<file path="config.mk">
export PLATFORM = ihp-sg13g2
export DESIGN_NAME = ifu
export DESIGN_NICKNAME = d
export VERILOG_FILES = /design/src/rtl/ifu.sv
export SDC_FILE = /design/constraint.sdc
export NUM_CORES = 1
export LEC_CHECK = 0
export BUFFER_PORTS_ARGS = -buffer_cell sg13g2_buf_2
export CORE_UTILIZATION = 54
export DETAILED_ROUTE_END_ITERATION = 7
export PLACE_DENSITY = 0.84
export SETUP_SLACK_MARGIN = 0.02
export SLEW_MARGIN = 30
export SYNTH_ARGS = -nofsm -noshare
export SYNTH_HDL_FRONTEND = slang
export SYNTH_SLANG_ARGS = --single-unit
</file>
<file path="constraint.sdc">
create_clock -name clk -period 2.3 [get_ports clk]
set_input_delay 0.46 -clock clk [delete_from_list [all_inputs] [get_ports clk]]
set_output_delay 0.46 -clock clk [all_outputs]
set_load 0.03 [all_outputs]
</file>
<file path="src/rtl/ifu.sv">
// ifu -- instruction fetch unit.
// Issues sequential word-aligned fetch addresses to instruction memory.
// Buffers in-order responses with their PCs in a small FIFO.
// Presents the FIFO head to the EXU under valid/ready.
// Applies taken/offset redirects by flushing the FIFO and re-steering fetch.
// Optional build macro: IFU_BYPASS_EN. When defined, a response arriving while
// the buffer is empty and nothing is being dropped goes straight to the EXU in
// the same cycle.
module ifu #(
  parameter int unsigned    AW         = 32,
  parameter int unsigned    DW         = 32,
  parameter int unsigned    FIFO_DEPTH = 4,
  parameter int unsigned    MAX_OS     = 2,
  parameter logic [AW-1:0]  RST_PC     = '0
) (
  input  logic          clk,
  input  logic          rst_n,
  output logic          ifu2mem_req_vld,
  input  logic          ifu2mem_req_rdy,
  output logic [AW-1:0] ifu2mem_req_addr,
  input  logic          mem2ifu_rsp_vld,
  input  logic [DW-1:0] mem2ifu_rsp_data,
  output logic          ifu2exu_req_vld,
  input  logic          ifu2exu_req_rdy,
  output logic [DW-1:0] ifu2exu_req_ir,
  output logic [AW-1:0] ifu2exu_req_pc,
  input  logic          exu2ifu_taken,
  input  logic [DW-1:0] exu2ifu_offset
);

  // Pointer width into the buffer.
  localparam int unsigned PW = (FIFO_DEPTH > 1) ? $clog2(FIFO_DEPTH) : 1;
  // Counter width, with one spare bit so fifo_cnt + os_cnt cannot overflow.
  localparam int unsigned CW = $clog2(FIFO_DEPTH + 1) + 1;

  logic          r_run;
  logic [AW-1:0] r_fpc;
  logic [AW-1:0] r_rpc;
  logic [CW-1:0] r_os_cnt;
  logic [CW-1:0] r_drop_cnt;
  logic [CW-1:0] r_fifo_cnt;
  logic [PW-1:0] r_wr_ptr;
  logic [PW-1:0] r_rd_ptr;
  logic [DW-1:0] r_fifo_ir [FIFO_DEPTH];
  logic [AW-1:0] r_fifo_pc [FIFO_DEPTH];

  logic          w_fifo_empty;
  logic [CW-1:0] w_occ;
  logic          w_req_hs;
  logic          w_rsp_keep;
  logic          w_rsp_drop;
  logic          w_byp;
  logic          w_xfer;
  logic          w_redirect;
  logic          w_pop;
  logic          w_push;
  logic [AW-1:0] w_sum;
  logic [AW-1:0] w_target;
  logic [CW-1:0] w_os_nxt;

  assign w_fifo_empty = (r_fifo_cnt == '0);

  // Committed buffer slots: entries held plus responses still to be kept.
  assign w_occ = r_fifo_cnt + r_os_cnt - r_drop_cnt;

  // Request is combinational from registered state only.
  // r_run holds the request low while in reset.
  assign ifu2mem_req_vld  = r_run && (r_os_cnt < CW'(MAX_OS)) && (w_occ < CW'(FIFO_DEPTH));
  assign ifu2mem_req_addr = r_fpc;
  assign w_req_hs         = ifu2mem_req_vld && ifu2mem_req_rdy;

  assign w_rsp_keep = mem2ifu_rsp_vld && (r_drop_cnt == '0);
  assign w_rsp_drop = mem2ifu_rsp_vld && (r_drop_cnt != '0);

`ifdef IFU_BYPASS_EN
  assign w_byp = r_run && w_fifo_empty && w_rsp_keep;
`else
  assign w_byp = 1'b0;
`endif

  // EXU presentation: the FIFO head, or the live response when bypassing.
  assign ifu2exu_req_vld = !w_fifo_empty || w_byp;
  assign ifu2exu_req_ir  = w_byp ? mem2ifu_rsp_data : r_fifo_ir[r_rd_ptr];
  assign ifu2exu_req_pc  = w_byp ? r_rpc : r_fifo_pc[r_rd_ptr];

  assign w_xfer     = ifu2exu_req_vld && ifu2exu_req_rdy;
  assign w_redirect = w_xfer && exu2ifu_taken;
  assign w_pop      = w_xfer && !w_byp;
  assign w_push     = w_rsp_keep && !(w_byp && w_xfer);

  // Redirect target: the transferred PC plus offset, forced to a word address.
  assign w_sum    = ifu2exu_req_pc + exu2ifu_offset[AW-1:0];
  assign w_target = {w_sum[AW-1:2], 2'b00};

  // Outstanding requests after this cycle. A same-cycle handshake counts;
  // a same-cycle response does not, since it has already completed.
  assign w_os_nxt = r_os_cnt + CW'(w_req_hs) - CW'(mem2ifu_rsp_vld);

  // Run flag: enables fetching from the first cycle after reset release.
  always_ff @(posedge clk or negedge rst_n) begin
    if (!rst_n) begin
      r_run <= 1'b0;
    end else begin
      r_run <= 1'b1;
    end
  end

  // Fetch PC, response PC, outstanding and drop bookkeeping.
  always_ff @(posedge clk or negedge rst_n) begin
    if (!rst_n) begin
      r_fpc      <= RST_PC;
      r_rpc      <= RST_PC;
      r_os_cnt   <= '0;
      r_drop_cnt <= '0;
    end else begin
      r_os_cnt <= w_os_nxt;
      if (w_redirect) begin
        r_fpc      <= w_target;
        r_rpc      <= w_target;
        r_drop_cnt <= w_os_nxt;
      end else begin
        if (w_req_hs) begin
          r_fpc <= r_fpc + AW'(4);
        end
        if (w_rsp_keep) begin
          r_rpc <= r_rpc + AW'(4);
        end
        if (w_rsp_drop) begin
          r_drop_cnt <= r_drop_cnt - CW'(1);
        end
      end
    end
  end

  // Instruction buffer pointers and occupancy; a redirect empties it.
  always_ff @(posedge clk or negedge rst_n) begin
    if (!rst_n) begin
      r_wr_ptr   <= '0;
      r_rd_ptr   <= '0;
      r_fifo_cnt <= '0;
    end else if (w_redirect) begin
      r_wr_ptr   <= '0;
      r_rd_ptr   <= '0;
      r_fifo_cnt <= '0;
    end else begin
      if (w_push) begin
        r_wr_ptr <= r_wr_ptr + PW'(1);
      end
      if (w_pop) begin
        r_rd_ptr <= r_rd_ptr + PW'(1);
      end
      r_fifo_cnt <= r_fifo_cnt + CW'(w_push) - CW'(w_pop);
    end
  end

  // Instruction buffer storage.
  // Cleared on reset so the EXU-side ir/pc outputs read zero.
  always_ff @(posedge clk or negedge rst_n) begin
    if (!rst_n) begin
      for (int i = 0; i < int'(FIFO_DEPTH); i++) begin
        r_fifo_ir[i] <= '0;
        r_fifo_pc[i] <= '0;
      end
    end else if (w_push) begin
      r_fifo_ir[r_wr_ptr] <= mem2ifu_rsp_data;
      r_fifo_pc[r_wr_ptr] <= r_rpc;
    end
  end

`ifndef SYNTHESIS
  // The request rule reserves a slot for every kept response.
  a_no_overflow : assert property (@(posedge clk) disable iff (!rst_n)
    !(w_push && !w_pop && (r_fifo_cnt == CW'(FIFO_DEPTH))));
`endif

endmodule

</file>
<file path="ihp-sg13g2_excerpts/config.mk">
# Excerpt of ihp-sg13g2/config.mk
# A value set with ?= is a default, which the design's own settings replace.
export DONT_USE_CELLS += \
sg13g2_lgcp_1 \
sg13g2_sighold \
sg13g2_slgcp_1 \
sg13g2_dfrbp_2
export MIN_ROUTING_LAYER    ?= Metal2
export MAX_ROUTING_LAYER    ?= Metal5
</file>
<file path="ihp-sg13g2_excerpts/tech.lef">
# Excerpt of ihp-sg13g2/lef/sg13g2_tech.lef
LAYER Metal1
  TYPE ROUTING ;
  DIRECTION HORIZONTAL ;
  PITCH 0.42 ;
  WIDTH 0.16 ;
END Metal1
LAYER Metal2
  TYPE ROUTING ;
  DIRECTION VERTICAL ;
  PITCH 0.48 ;
  WIDTH 0.20 ;
END Metal2
LAYER Metal3
  TYPE ROUTING ;
  DIRECTION HORIZONTAL ;
  PITCH 0.42 ;
  WIDTH 0.20 ;
END Metal3
LAYER Metal4
  TYPE ROUTING ;
  DIRECTION VERTICAL ;
  PITCH 0.48 ;
  WIDTH 0.20 ;
END Metal4
LAYER Metal5
  TYPE ROUTING ;
  DIRECTION HORIZONTAL ;
  PITCH 0.42 ;
  WIDTH 0.20 ;
END Metal5
# Excerpt of ihp-sg13g2/lef/sg13g2_stdcell.lef
SITE CoreSite
  CLASS CORE ;
  SIZE 0.48 BY 3.78 ;
END CoreSite
</file>
<file path="ihp-sg13g2_excerpts/setRC.tcl">
# Excerpt of ihp-sg13g2/setRC.tcl
# Resistance in kohm and capacitance in pF, per um of wire. Final timing uses extracted values instead.
set_layer_rc -layer Metal2 -resistance 2.53519E-03 -capacitance 1.69121E-04
set_layer_rc -layer Metal3 -resistance 1.54329E-03 -capacitance 1.82832E-04
set_layer_rc -layer Metal4 -resistance 6.31424E-04 -capacitance 1.66454E-04
set_layer_rc -layer Metal5 -resistance 6.84051E-04 -capacitance 8.57431E-05
set_wire_rc -signal -resistance 2.07259E-03 -capacitance 1.73072E-04
set_wire_rc -clock -resistance 2.48603E-03 -capacitance 1.44812E-04
</file>
<file path="ihp-sg13g2_excerpts/cells.lib">
/* An excerpt, not the whole library; the values are those that the flow read. It holds, for a
   selection of cell families, the type with the most instances after synthesis (run 1). Some cells
   of the worst setup path after synthesis (run 1) are included. Some of that path's arcs have their
   delay table, with only the index points near the path's slews and loads. Where several tables fit
   an arc's edges, the slowest sets its delay; tables that set no delay on this path are left out.
   Other cells, attributes and tables are omitted. */
/* ihp-sg13g2/lib/sg13g2_stdcell_typ_1p20V_25C.lib */
library (sg13g2_stdcell_typ_1p20V_25C) {
  delay_model : table_lookup;
  capacitive_load_unit (1,pf);
  leakage_power_unit : "1pW";
  time_unit : "1ns";
  voltage_unit : "1V";
  input_threshold_pct_fall : 50;
  input_threshold_pct_rise : 50;
  nom_temperature : 25;
  nom_voltage : 1.2;
  output_threshold_pct_fall : 50;
  output_threshold_pct_rise : 50;
  slew_lower_threshold_pct_fall : 20;
  slew_lower_threshold_pct_rise : 20;
  slew_upper_threshold_pct_fall : 80;
  slew_upper_threshold_pct_rise : 80;
  operating_conditions (sg13g2_stdcell_typ_1p20V_25C) {
    process : 1;
    temperature : 25;
    voltage : 1.2;
  }
  lu_table_template (TIMING_DELAY_7x7ds1) {
    variable_1 : input_net_transition;
    variable_2 : total_output_net_capacitance;
  }
  cell (sg13g2_a21o_1) {
    area : 12.7008;
    pin (X) {
      direction : "output";
      function : "((A1*A2)+B1)";
      timing () {
        related_pin : "A2";
        timing_sense : positive_unate;
        timing_type : combinational;
        when : "!B1";
        cell_rise (TIMING_DELAY_7x7ds1) {
          index_1 ("0.0186, 0.0966");
          index_2 ("0.001, 0.0234, 0.039");
          values ( \
            "0.0846909, 0.155278, 0.199183", \
            "0.117911, 0.188922, 0.232824" \
          );
        }
      }
    }
    pin (A1) {
      direction : "input";
      capacitance : 0.00271758;
    }
    pin (A2) {
      direction : "input";
      capacitance : 0.00280734;
    }
    pin (B1) {
      direction : "input";
      capacitance : 0.00263163;
    }
  }
  cell (sg13g2_buf_1) {
    area : 7.2576;
    cell_leakage_power : 110.317;
    pin (X) {
      direction : "output";
      function : "A";
    }
    pin (A) {
      direction : "input";
      capacitance : 0.00226339;
    }
  }
  cell (sg13g2_dfrbpq_1) {
    area : 48.9888;
    cell_leakage_power : 510.516;
    pin (Q) {
      direction : "output";
      function : "IQ";
    }
    pin (CLK) {
      direction : "input";
      capacitance : 0.00276968;
    }
    pin (D) {
      direction : "input";
      capacitance : 0.00141962;
    }
    pin (RESET_B) {
      direction : "input";
      capacitance : 0.00508666;
    }
    ff (IQ,IQN) {
      clear : "RESET_B'";
      clocked_on : "CLK";
      next_state : "D";
    }
  }
  cell (sg13g2_mux2_1) {
    area : 18.144;
    cell_leakage_power : 246.339;
    pin (X) {
      direction : "output";
      function : "(!S*A0)+(S*A1)";
    }
    pin (A0) {
      direction : "input";
      capacitance : 0.00278055;
    }
    pin (A1) {
      direction : "input";
      capacitance : 0.00288461;
    }
    pin (S) {
      direction : "input";
      capacitance : 0.00505031;
    }
  }
  cell (sg13g2_mux4_1) {
    area : 38.1024;
    pin (X) {
      direction : "output";
      function : "(A0*(!S0*!S1))+(A1*(S0*!S1))+(A2*(!S0*S1))+(A3*(S0*S1))";
      timing () {
        related_pin : "S0";
        timing_sense : negative_unate;
        timing_type : combinational;
        when : "(A2 * !A3 * S1)";
        cell_rise (TIMING_DELAY_7x7ds1) {
          index_1 ("0.0186, 0.0966");
          index_2 ("0.039, 0.0648, 0.108");
          values ( \
            "0.301511, 0.373926, 0.494211", \
            "0.338883, 0.411314, 0.532334" \
          );
        }
      }
    }
    pin (A0) {
      direction : "input";
      capacitance : 0.0027824;
    }
    pin (A1) {
      direction : "input";
      capacitance : 0.00275974;
    }
    pin (A2) {
      direction : "input";
      capacitance : 0.00278105;
    }
    pin (A3) {
      direction : "input";
      capacitance : 0.00284281;
    }
    pin (S0) {
      direction : "input";
      capacitance : 0.00824878;
    }
    pin (S1) {
      direction : "input";
      capacitance : 0.00501805;
    }
  }
  cell (sg13g2_nand2_1) {
    area : 7.2576;
    cell_leakage_power : 81.2456;
    pin (Y) {
      direction : "output";
      function : "!(A*B)";
    }
    pin (A) {
      direction : "input";
      capacitance : 0.00288593;
    }
    pin (B) {
      direction : "input";
      capacitance : 0.00297812;
    }
  }
  cell (sg13g2_nand3_1) {
    area : 9.072;
    pin (Y) {
      direction : "output";
      function : "!(A*B*C)";
      timing () {
        related_pin : "B";
        timing_sense : negative_unate;
        timing_type : combinational;
        cell_fall (TIMING_DELAY_7x7ds1) {
          index_1 ("0.0966, 0.174, 0.3294");
          index_2 ("0.001, 0.0234");
          values ( \
            "0.0793009, 0.223065", \
            "0.0964369, 0.254611", \
            "0.119542, 0.308527" \
          );
        }
      }
    }
    pin (A) {
      direction : "input";
      capacitance : 0.00287977;
    }
    pin (B) {
      direction : "input";
      capacitance : 0.00300949;
    }
    pin (C) {
      direction : "input";
      capacitance : 0.00297917;
    }
  }
  cell (sg13g2_xnor2_1) {
    area : 14.5152;
    pin (Y) {
      direction : "output";
      function : "!(A^B)";
      timing () {
        related_pin : "A";
        timing_sense : positive_unate;
        timing_type : combinational;
        when : "B";
        cell_rise (TIMING_DELAY_7x7ds1) {
          index_1 ("0.0186, 0.0966");
          index_2 ("0.001, 0.0234");
          values ( \
            "0.0729248, 0.140903", \
            "0.10391, 0.172873" \
          );
        }
      }
    }
    pin (A) {
      direction : "input";
      capacitance : 0.00562179;
    }
    pin (B) {
      direction : "input";
      capacitance : 0.00508831;
    }
  }
}
</file>
The excerpt's cells in the synthesized netlist (run 1) --
Instances and area:
- dfrbpq_1 | count 325, area of all instances 15921.4 um2
- mux2_1 | count 221, area of all instances 4009.8 um2
- buf_1 | count 146, area of all instances 1059.6 um2
- nand2_1 | count 111, area of all instances 805.6 um2
- mux4_1 | count 63, area of all instances 2400.5 um2
- xnor2_1 | count 55, area of all instances 798.3 um2
- nand3_1 | count 35, area of all instances 317.5 um2
- a21o_1 | count 18, area of all instances 228.6 um2
- types not in the excerpt (31) | count 546, area of all instances 5172.0 um2
- all cells | count 1520, area of all instances 30713.3 um2

Worst setup path after synthesis (run 1), arc by arc --
OpenSTA, ideal clock, no wires.
Launch: path type register to register, launch clock arrival 0.0000 ns
Arc by arc:
- dfrbpq_1 | timing arc CLK->Q, transitions rise->fall, input slew 0.0000 ns, load 0.0084 pF, cell delay 0.1635 ns
- buf_8 | timing arc A->X, transitions fall->fall, input slew 0.0358 ns, load 0.0234 pF, cell delay 0.0792 ns
- buf_16 | timing arc A->X, transitions fall->fall, input slew 0.0249 ns, load 0.0684 pF, cell delay 0.0781 ns
- mux4_1 | timing arc S0->X, transitions fall->rise, input slew 0.0288 ns, load 0.0441 pF, cell delay 0.3208 ns
- nand3_1 | timing arc B->Y, transitions rise->fall, input slew 0.1930 ns, load 0.0058 pF, cell delay 0.1342 ns
- a221oi_1 | timing arc B1->Y, transitions fall->rise, input slew 0.0927 ns, load 0.0087 pF, cell delay 0.1909 ns
- a221oi_1 | timing arc A2->Y, transitions rise->fall, input slew 0.1776 ns, load 0.0026 pF, cell delay 0.1210 ns
- buf_2 | timing arc A->X, transitions fall->fall, input slew 0.0927 ns, load 0.0149 pF, cell delay 0.1146 ns
- o21ai_1 | timing arc A2->Y, transitions fall->rise, input slew 0.0380 ns, load 0.0039 pF, cell delay 0.0861 ns
- buf_4 | timing arc A->X, transitions rise->rise, input slew 0.0773 ns, load 0.0121 pF, cell delay 0.1115 ns
- a21o_1 | timing arc A2->X, transitions rise->rise, input slew 0.0321 ns, load 0.0039 pF, cell delay 0.0995 ns
- buf_4 | timing arc A->X, transitions rise->rise, input slew 0.0322 ns, load 0.0119 pF, cell delay 0.0871 ns
- a22oi_1 | timing arc A1->Y, transitions rise->fall, input slew 0.0300 ns, load 0.0083 pF, cell delay 0.0806 ns
- nand3b_1 | timing arc A_N->Y, transitions fall->fall, input slew 0.0762 ns, load 0.0115 pF, cell delay 0.1638 ns
- a21oi_2 | timing arc A1->Y, transitions fall->rise, input slew 0.1257 ns, load 0.0056 pF, cell delay 0.0873 ns
- xnor2_1 | timing arc A->Y, transitions rise->rise, input slew 0.0551 ns, load 0.0060 pF, cell delay 0.1026 ns
- nand2_2 | timing arc B->Y, transitions rise->fall, input slew 0.0900 ns, load 0.0088 pF, cell delay 0.0745 ns
- a21o_1 | timing arc A2->X, transitions fall->fall, input slew 0.0491 ns, load 0.0030 pF, cell delay 0.1187 ns
- a22oi_1 | timing arc A2->Y, transitions fall->rise, input slew 0.0287 ns, load 0.0014 pF, cell delay 0.0677 ns
End of the path: arrival 2.2815 ns, required time 2.1722 ns, slack -0.1093 ns

==> results of run 1 <==
==> per-stage QoR <==
stage               setup WS (ps)  cells  setup TNS (ps)
floorplan                  -105.0   1523          -704.5
global placement           -272.8   1795           -7387
detailed placement         -309.9   1795           -9162
CTS                        -191.0   1864           -3307
global route               -432.4   1879          -10480
finish                     -232.5   1879           -3355
==> cell usage in the layout (no fill, tap or decap), types with 13 or more instances in the layout <==
cell and n:
sg13g2_o21ai_1 110, sg13g2_mux4_1 63, sg13g2_or2_1 16, sg13g2_dfrbpq_1 323, sg13g2_buf_16 48, sg13g2_and2_1 15
sg13g2_inv_1 51, sg13g2_a21o_1 17, sg13g2_a22oi_1 22, sg13g2_buf_2 193, sg13g2_a21oi_2 18, sg13g2_mux2_1 221
sg13g2_xor2_1 22, sg13g2_nand2b_1 17, sg13g2_nand2_2 13, sg13g2_xnor2_1 55, sg13g2_buf_8 20, sg13g2_nand4_1 17
sg13g2_buf_1 259, sg13g2_nor2_1 48, sg13g2_a21oi_1 89, sg13g2_nand2_1 101, sg13g2_nand3_1 35, sg13g2_nor3_1 18
==> final cells by class <==
cell class,instances,area share [%]
Tie cell,5,0.1010
Clock buffer,58,6.717
Inverter,51,0.7727
Timing Repair Buffer,471,11.13
Sequential cell,325,44.33
Multi-Input combinational cell,969,36.95
==> logic make-up after synthesis <==
family | after synthesis | share of synthesized area [%]
flip-flops | 325 | 51.84
buffers and inverters | 224 | 5.464
multiplexers | 284 | 20.87
AO/OA/AOI/OAI | 263 | 8.268
XOR/XNOR | 77 | 3.639
other | 2 | 0.04726
AND/OR/NAND/NOR | 345 | 9.871
==> timing repair <==
item / CTS / global route
gates cloned: 0 / 0
hold buffers: 0 / 0
pin swaps: 30 / 31
gates resized for setup: 32 / 35
setup endpoints to repair: 61 / 67
setup buffers: 15 / 19
==> worst max-delay path, delay by kind of cell, from the launching register on <==
family,cells,cell delay [ps]
AND/OR/NAND/NOR,6,900
buffers and inverters,5,490
AO/OA/AOI/OAI,4,410
flip-flops,1,260
multiplexers,1,200
XOR/XNOR,1,140
==> power breakdown <==
group          switching [uW]  internal [uW]  total [uW]
logic                    4470           4200        8670
clock network            1700           3330        5040
registers                1030          10700       11800
==> flip-flops by register name, summed over array words and instances (netlist names) <==
signal            count
r_rpc                30
r_fifo_ir           128
r_drop_cnt            4
r_fifo_cnt            4
r_run                 1
r_rd_ptr              2
ifu2mem_req_addr     30
r_os_cnt              4
r_fifo_pc           120
r_wr_ptr              2
==> worst max-delay path by stage <==
stage                 from              endpoint  cells after the start
2_1_floorplan  r_rd_ptr[0]             r_rpc[27]                     18
3_3_place_gp   r_rd_ptr[0]    ifu2exu_req_ir[29]                      7
3_5_place_dp   r_rd_ptr[0]  ifu2mem_req_addr[31]                     17
4_1_cts        r_rd_ptr[0]             r_rpc[31]                     16
5_1_grt        r_rd_ptr[0]             r_rpc[31]                     17
6_report       r_rd_ptr[0]  ifu2mem_req_addr[26]                     17
==> cells in the mapped netlist, types with 10 or more instances <==
master | count | area share [%]
sg13g2_nand2b_1 | 18 | 0.53
sg13g2_and2_1 | 16 | 0.47
sg13g2_nand2_1 | 111 | 2.6
sg13g2_or2_1 | 16 | 0.47
sg13g2_nor2_1 | 57 | 1.3
sg13g2_nor2b_1 | 11 | 0.32
sg13g2_xnor2_1 | 55 | 2.6
sg13g2_a21oi_1 | 104 | 3.1
sg13g2_inv_1 | 51 | 0.90
sg13g2_nor3_1 | 20 | 0.59
sg13g2_o21ai_1 | 110 | 3.2
sg13g2_nand4_1 | 17 | 0.60
sg13g2_xor2_1 | 22 | 1.0
sg13g2_buf_1 | 146 | 3.4
sg13g2_dfrbpq_1 | 325 | 52
sg13g2_mux4_1 | 63 | 7.8
sg13g2_mux2_1 | 221 | 13
sg13g2_buf_2 | 20 | 0.59
sg13g2_and3_1 | 10 | 0.41
sg13g2_a22oi_1 | 22 | 0.78
sg13g2_nand3_1 | 35 | 1.0
sg13g2_a21o_1 | 18 | 0.74
==> per-layer routing <==
layer	part of all wire, %	routed length (um)	global-route usage, %
Metal4	4.1	2617	0.07467
Metal5	0.056	36	0
Metal2	54	34580	28.10
Metal3	42	26570	16.35
==> results.toml, run 1 <==
[worst_setup_path]
worst_path_most_repeated_cell = "sg13g2_buf_1"
critical-path-max-stage-delay_ps = 260
worst-path-max-fanout = 7
setup.reg_to_reg.worst_slack_ps = -230
ff2ff_path_depth = 17
critical-path-slowest-cell = "sg13g2_dfrbpq_2"
critical_path.reg2reg.endpoint = "ifu2mem_req_addr[26]"
worst-endpoint-arrival_ps = 2740
end_kind = "register"
critical_path.reg2reg.startpoint = "r_rd_ptr[0]"
worstSetupPathType = "reg -> reg"
cell_chain_critical_path = "buf_2 -> buf_8 -> mux4_1 -> nand2_1 -> nand4_1 -> and4_2 -> and4_1 -> a21o_2 -> a22oi_1 -> buf_1 -> nand3b_1 -> xnor2_1 -> nand2b_2 -> buf_1 -> a21oi_2 -> o21ai_1 -> inv_1"
worst-endpoint-required_ps = 2510
start_kind = "register"

[floorplan]
io_pins = 168
core_region_area_um2 = 55800
die_w_um = 273.5
floorplan.die_area_um2 = 74800
die_h_um = 273.5
number_of_rows_in_the_core_area = 62
floorplan.tapcells = 0
start_util_pct = 55.05

[yosys]
syn-cell-area_um2 = 30710
synth_ff_type = "sg13g2_dfrbpq_1"
post_synth_inst_count = 1520
register_bit_count_reported_by_yosys = 325
yosysUniqueCellTypes = 39
sequential_area_share_after_synthesis_pct = 51.84
yosys_warnings = 1
postSynthAreaPerCell_um2 = 20.21

[sta]
report.final.slew_viol_count = 0
final-hold-violation-count = 0
final.setup_skew_ps = 16.21
worst_slack_ps = -232.5
finalSetupViolCount = 27
max_freq_ghz = 0.3949
grt_setup_unrepaired = "yes"
min_period_ps = 2533
fin_worst_hold_slack_ps = 285.7
max_fanout_violation_count = 0
finalCritPeriodShare_pct = 110.1
max-slew-margin-rel_pct = 81.12
pin_slew_with_the_least_headroom_to_its_limit_ps = 473.3

[clock_network]
cts.root.buffer_cell = "sg13g2_buf_8"
clock_latency_of_the_later_clocked_register_in_the_worst_skew_pair_ps = 330
tritoncts_clock_tree = "built"
clk_transition_reported_paths_ps = 30
cts_max_level = 3
cts-buffers-inserted = 50
cts_max_path_buffers = 3
numClockSinks = 325

[run_status]
status = "finished with violations"
failing_checks = "negative setup slack"

[min_path]
whs_path_depth = 2
hold-path-endpoint = "r_fifo_pc[25]"
worstHoldStart = "r_fifo_pc[25]"
holdCritPathClass = "reg -> reg"

[layout]
diodes = 0
fillCellCount = 2484
final_net_count = 1943
multiInputGateArea_um2 = 13280
ff_latch_area_um2 = 15930
final_core_utilization_pct = 64.39
drive_above_1_share_pct = 17.24
stdcell_area_um2 = 35930
area_delta_synth_final_pct = 16.97

[drt]
route.detailed.vias_per_inst = 6.962
ant_nets = 0
drt_first_iter_violations = 800
final_routed_wirelength_mm = 63.80
wire_per_inst_um = 33.96
route.vias.total = 13080
drc = 0
drt_first_pass_iters = 5

[grt]
grt_start_max_net_pins = 9
number_of_global_route_vias_before_repair = 13160
grt_antenna_before_repair = 0
grt_pass1_wl_mm = 96.12
globalRouteOverflowTotal = 0
global_route.usage.total_pct = 10.85

[placed_design]
gp_congestion = 0.4895
dpl_cell_area_um2 = 33020
place.detailed.hpwl_mm = 47.64
port_buf_inserts = 161

[power_and_ir_drop]
p_leak_uw = 1.536
pwr_dens_nw_per_um2 = 709.0
max-vdd-ir-drop_v = 0.007138
post-layout-total-power_uw = 25470

[job]
maxCapViolations = 0
(Power assumes the default switching activity.)
==> run 2: changes to the inputs <==
- ABC_AREA: default -> 1
==> run 2 against run 1 <==
First-iteration DRC count is 120% higher. Cell count is 60% higher. Wire length grew 32%. The run still ends with negative setup slack unresolved. Critical path type unchanged. Core utilization is 6.3 points higher.
==> results.toml, run 2 <==
[run_status]
status = "finished with violations"
failing_checks = "negative setup slack"

[yosys]
yosysUniqueCellTypes = 35
yosys_warnings = 1
post_synth_inst_count = 2182
synth_ff_type = "sg13g2_dfrbpq_1"
register_bit_count_reported_by_yosys = 325
yosys.area.top_type_share_pct = 50.99
synth_common_cells = "sg13g2_nand2_1 (460), sg13g2_o21ai_1 (345), sg13g2_dfrbpq_1 (325)"
yosys-top-cells-area = "sg13g2_dfrbpq_1 (51%), sg13g2_nand2_1 (11%), sg13g2_o21ai_1 (10%)"
postSynthAreaPerCell_um2 = 14.31
yosysMostFrequentCell = "sg13g2_nand2_1"
sequential_area_share_after_synthesis_pct = 50.99
post-synth-top-area-cell = "sg13g2_dfrbpq_1"
syn-cell-area_um2 = 31230

[drt]
ant_nets = 0
drc = 0
route.detailed.vias_per_inst = 6.453
route.vias.total = 19460
drt_first_iter_violations = 1786
drt_first_pass_iters = 5
final_routed_wirelength_mm = 84.37
wire_per_inst_um = 27.98

[floorplan]
floorplan.die_area_um2 = 75890
io_pins = 168
floorplan.tapcells = 0
number_of_rows_in_the_core_area = 63
die_h_um = 275.5
die_w_um = 275.5
start_util_pct = 54.64
core_region_area_um2 = 57150

[layout]
drive_above_1_share_pct = 16.19
final_net_count = 3079
largest_register_ffs = 128
diodes = 0
fillCellCount = 2462
layoutNonFillerInstCount = 3015
final_common_cell = "sg13g2_buf_1"
most-common-layout-cells = "sg13g2_buf_1 (662), sg13g2_nand2_1 (418), sg13g2_o21ai_1 (345), sg13g2_dfrbpq_1 (314), sg13g2_inv_1 (236)"
multiInputGateArea_um2 = 12940
area_delta_synth_final_pct = 29.38
max_flop_register = "r_fifo_ir"
largestRegisters = "r_fifo_ir (128), r_fifo_pc (120)"
ff_latch_area_um2 = 15940

[grt]
number_of_global_route_vias_before_repair = 19300
grt_start_max_net_pins = 9
grt_pass1_wl_mm = 133.7
global_route.usage.total_pct = 14.60
grt_antenna_before_repair = 0
globalRouteOverflowTotal = 0

[sta]
max-slew-margin-rel_pct = 85.31
grt_setup_unrepaired = "yes"
max_freq_ghz = 0.2971
fin_worst_hold_slack_ps = 287.1
pin_slew_with_the_least_headroom_to_its_limit_ps = 368.3
finalCritPeriodShare_pct = 146.3
final.setup_skew_ps = 16.06
max_fanout_violation_count = 0
final-hold-violation-count = 0
finalSetupViolCount = 49
report.final.slew_viol_count = 0
worst_slack_ps = -1066
min_period_ps = 3366

[worst_setup_path]
critical_path.reg2reg.endpoint = "r_rpc[30]"
worst-endpoint-arrival_ps = 3560
ff2ff_path_depth = 33
critical_path.reg2reg.startpoint = "r_rd_ptr[0]"
setup.reg_to_reg.worst_slack_ps = -1070
critical-path-max-stage-delay_ps = 210
worst-path-max-fanout = 6
critical-path-slowest-cell = "sg13g2_dfrbpq_2"
end_kind = "register"
worst-endpoint-required_ps = 2490
worst_path_most_repeated_cell = "sg13g2_nand2_2"
start_kind = "register"
worstSetupPathType = "reg -> reg"

[min_path]
worstHoldStart = "r_fifo_ir[120]"
whs_path_depth = 2
hold-path-endpoint = "r_fifo_ir[120]"
holdCritPathClass = "reg -> reg"

[clock_network]
cts_max_level = 3
cts.root.buffer_cell = "sg13g2_buf_8"
cts-buffers-inserted = 50
cts_max_path_buffers = 3
numClockSinks = 325
clock_latency_of_the_later_clocked_register_in_the_worst_skew_pair_ps = 330
clk_transition_reported_paths_ps = 30
tritoncts_clock_tree = "built"
post_cts_hold_buffers = 0

[placed_design]
cell_count_post_placement = 2726
place.detailed.hpwl_mm = 52.31
port_buf_inserts = 161
gp_congestion = 0.5279

[power_and_ir_drop]
pwr_dens_nw_per_um2 = 637.3
post-layout-total-power_uw = 25750
p_leak_uw = 1.373
max-vdd-ir-drop_v = 0.009770

[job]
maxCapViolations = 0
==> run 2: cell count changes after synthesis, moves of 33 or more <==
cell,change
sg13g2_nand2_2,+40
sg13g2_nor2_1,+79
sg13g2_nand2_1,+349
sg13g2_a21oi_1,+95
sg13g2_o21ai_1,+235
sg13g2_mux4_1,-63
sg13g2_mux2_1,-220
sg13g2_a22oi_1,+59
sg13g2_inv_1,+195
sg13g2_xnor2_1,-33
==> run 2: worst max path at each step <==
| stage | slack, ps | end | depth (start not counted) | start |
|---|---|---|---|---|
| final | -1070 | r_rpc[30] | 33 | r_rd_ptr[0] |
| after global routing | -1240 | ifu2mem_req_addr[30] | 34 | r_rd_ptr[0] |
| after CTS | -580 | ifu2mem_req_addr[10] | 38 | r_rd_ptr[0] |
| after detailed placement | -670 | ifu2mem_req_addr[28] | 31 | exu2ifu_offset[2] |
| after global placement | -550 | r_rpc[30] | 30 | exu2ifu_offset[2] |
| after floorplan | -420 | ifu2mem_req_addr[31] | 36 | ifu2mem_req_addr[2] |
==> run 2: per-stage QoR <==
stage | setup slack (ps) | cell area, um^2 | util (%) | TNS (ps)
final | -1066 | 40400 | 70.69 | -31460
after CTS | -579.5 | 40870 | 71.50 | -22240
after global placement | -551.3 | 35480 | 62.09 | -7977
after detailed placement | -672.0 | 35480 | 62.09 | -10730
after floorplan | -420.7 | 31450 | - | -3624
after global routing | -1243 | 40400 | 70.69 | -38540
==> run 2: what timing repair did <==
action,CTS,global route
setup buffers,382,47
setup endpoints to repair,55,105
pin swaps,47,69
gates resized for setup,72,111
==> run 2: cell type report <==
cell class / instances / area share (%)
timing repair buffer: 908 / 18.70
inverter: 264 / 3.754
multi-input combinational: 1455 / 32.03
sequential: 325 / 39.46
tie: 5 / 0.08982
clock buffer: 58 / 5.973
==> run 2: layer usage <==
metal	GRT usage, %	wire length [um]	up-vias
Metal1	-	-	9010
Metal4	4.657	11640	55
Metal2	36.95	40810	8935
Metal3	19.22	31680	1455
Metal5	0	240	-
==> run 2: cells by family (layout without fill, tap and decap cells) <==
logic type             count (synthesis)  count (layout)  synth area share, %
buffers and inverters                400            1230                8.414
XOR/XNOR                              30              30                1.395
AO/OA/AOI/OAI                        630             630                18.84
other                                  2               5              0.04649
multiplexers                           1               1              0.05811
AND/OR/NAND/NOR                      794             794                20.26
flip-flops                           325             325                50.99
==> run 2: worst max-delay path: cells and delay by family (launching register included) <==
kind                   cells  cell delay (ps)
and+or+nand+nor           27             2350
AOI/OAI and AO/OA          3              410
buffers and inverters      3              240
DFF                        1              210
==> run 2: report_power, final <==
group	switching [uW]	internal [uW]
logic	6250	4050
clock network	1760	3330
registers	662	9690
==> run 3: changes to the inputs <==
- TNS_END_PERCENT: default -> 1
==> run 3 against run 2 <==
Register-to-register slack got worse by 20 ps. Core utilization fell by 1.4 points. Sequential power barely moved. Total power fell by 2.6%. The run still ends with negative setup slack unresolved. Design area fell by 2.0%. Combinational power fell by 6%. Die area did not move. Hold slack improved by 2.8 ps. Wire length fell by 11%. Largest power group unchanged.
==> results.toml, run 3 (synthesis gave the netlist of run 2 again) <==
[floorplan]
io_pins = 168
number_of_rows_in_the_core_area = 63
die_h_um = 275.5
core_region_area_um2 = 57150
floorplan.die_area_um2 = 75890
floorplan.tapcells = 0
die_w_um = 275.5
start_util_pct = 54.64

[grt]
global_route.usage.metal4_pct = 1.394
metal3_usage_pct = 17.05
globalRouteOverflowTotal = 0
grt_pass1_wl_mm = 114.8
global_route.usage.total_pct = 12.31
grt_antenna_before_repair = 0
busiest_layer = "Metal2"
number_of_global_route_vias_before_repair = 17160
grt.metal2_usage_pct = 32.57
grt_start_max_net_pins = 9

[clock_network]
cts-buffers-inserted = 50
clk_transition_reported_paths_ps = 30
cts_max_path_buffers = 3
post_cts_hold_buffers = 0
clock_latency_of_the_later_clocked_register_in_the_worst_skew_pair_ps = 320
cts_max_level = 3
cts.root.buffer_cell = "sg13g2_buf_8"
numClockSinks = 325
tritoncts_clock_tree = "built"

[worst_setup_path]
worstSetupPathType = "reg -> reg"
worst-path-max-fanout = 6
critical-path-slowest-cell = "sg13g2_dfrbpq_2"
worst-endpoint-required_ps = 2490
end_kind = "register"
worst_path_most_repeated_cell = "sg13g2_buf_1"
critical-path-max-stage-delay_ps = 200
start_kind = "register"
worst-endpoint-arrival_ps = 3570

[run_status]
status = "finished with violations"
failing_checks = "negative setup slack"

[layout]
final_common_cell = "sg13g2_buf_1"
final_net_count = 2974
largestRegisters = "r_fifo_ir (128), r_fifo_pc (120)"
area_delta_synth_final_pct = 26.74
most-common-layout-cells = "sg13g2_buf_1 (532), sg13g2_nand2_1 (422), sg13g2_o21ai_1 (345), sg13g2_dfrbpq_1 (321), sg13g2_inv_1 (242)"
drive_above_1_share_pct = 16.53
largest_register_ffs = 128
max_flop_register = "r_fifo_ir"
stdcell_area_um2 = 39580
final_core_utilization_pct = 69.25
diodes = 0

[sta]
max-slew-margin-rel_pct = 87.01
finalCritPeriodShare_pct = 147.2
report.final.slew_viol_count = 0
final-hold-violation-count = 0
finalSetupViolCount = 51
max_freq_ghz = 0.2953
grt_setup_unrepaired = "yes"
fin_worst_hold_slack_ps = 289.9
max_fanout_violation_count = 0
final.setup.tns_ps = -30300
min_period_ps = 3386
worst_slack_ps = -1086
pin_slew_with_the_least_headroom_to_its_limit_ps = 325.8
final.setup_skew_ps = 11.70

[drt]
routed-wl-metal4_mm = 7.629
drt_first_pass_iters = 5
drc = 0
route.detailed.vias_per_inst = 6.280
wl_metal2_mm = 38.98
ant_nets = 0
final_routed_wirelength_mm = 75.48
route.vias.total = 18270
wire_per_inst_um = 25.94
drt_first_iter_violations = 1254
detailroute.wirelength.metal3_mm = 28.73

[power_and_ir_drop]
pwr_dens_nw_per_um2 = 633.5
p_leak_uw = 1.418
post-layout-total-power_uw = 25070
max-vdd-ir-drop_v = 0.01772

[placed_design]
gp_congestion = 0.5281
port_buf_inserts = 161
dpl_cell_area_um2 = 35500
place.detailed.hpwl_mm = 50.68

[min_path]
holdCritPathClass = "reg -> reg"

[job]
maxCapViolations = 0
-- run 3: metal layers --
layer	part of all wire (%)	up-vias
Metal1	-	8806
Metal2	52	8362
Metal3	38	1083
Metal4	10	23
Metal5	0.18	-
-- run 3: worst max-delay path, delay by kind of cell (launching register included) --
| family | cells | cell delay, ps |
|---|---|---|
| simple gates | 9 | 900 |
| buf+inv | 28 | 2060 |
| flops | 1 | 200 |
| compound gates | 1 | 110 |
-- run 3: what timing repair did --
action | 4_1_cts | 5_1_grt
pin swaps | 24 | 38
setup buffers | 139 | 12
setup endpoints to repair | 57 | 83
gates resized for setup | 62 | 106
-- run 3: path summary, 6_finish.rpt --
path | start | end | slack [ps] | depth (start not counted)
max in group asynchronous | rst_n | r_fifo_ir[7] | 1220 | 5
worst min register to register | r_fifo_pc[18] | r_fifo_pc[18] | 290 | 2
min in group asynchronous | rst_n | r_fifo_pc[21] | 470 | 2
worst min-delay path | r_fifo_pc[18] | r_fifo_pc[18] | 290 | 2
worst max-delay path | r_rd_ptr[0] | r_rpc[6] | -1090 | 38
worst max register to register | r_rd_ptr[0] | r_rpc[6] | -1090 | 38
-- run 3: layout make-up --
class | count | area (um^2)
tie | 5 | 36.29
timing repair buffer | 803 | 6837
multi-input combinational | 1455 | 12860
fill | 2493 | 17580
inverter | 264 | 1506
sequential | 325 | 15930
clock buffer | 58 | 2413
-- run 3: power by group --
part | total, uW | internal (uW) | switching, uW
combinational | 9690 | 3860 | 5830
sequential | 10300 | 9680 | 637
clock | 5060 | 3330 | 1720
-- run 3: stage by stage --
stage	std cells	worst slack [ps]
after global placement	2718	-594.9
after detailed placement	2718	-770.3
after CTS	2914	-656.0
after floorplan	2185	-420.7
final	2910	-1086
after global routing	2910	-1251
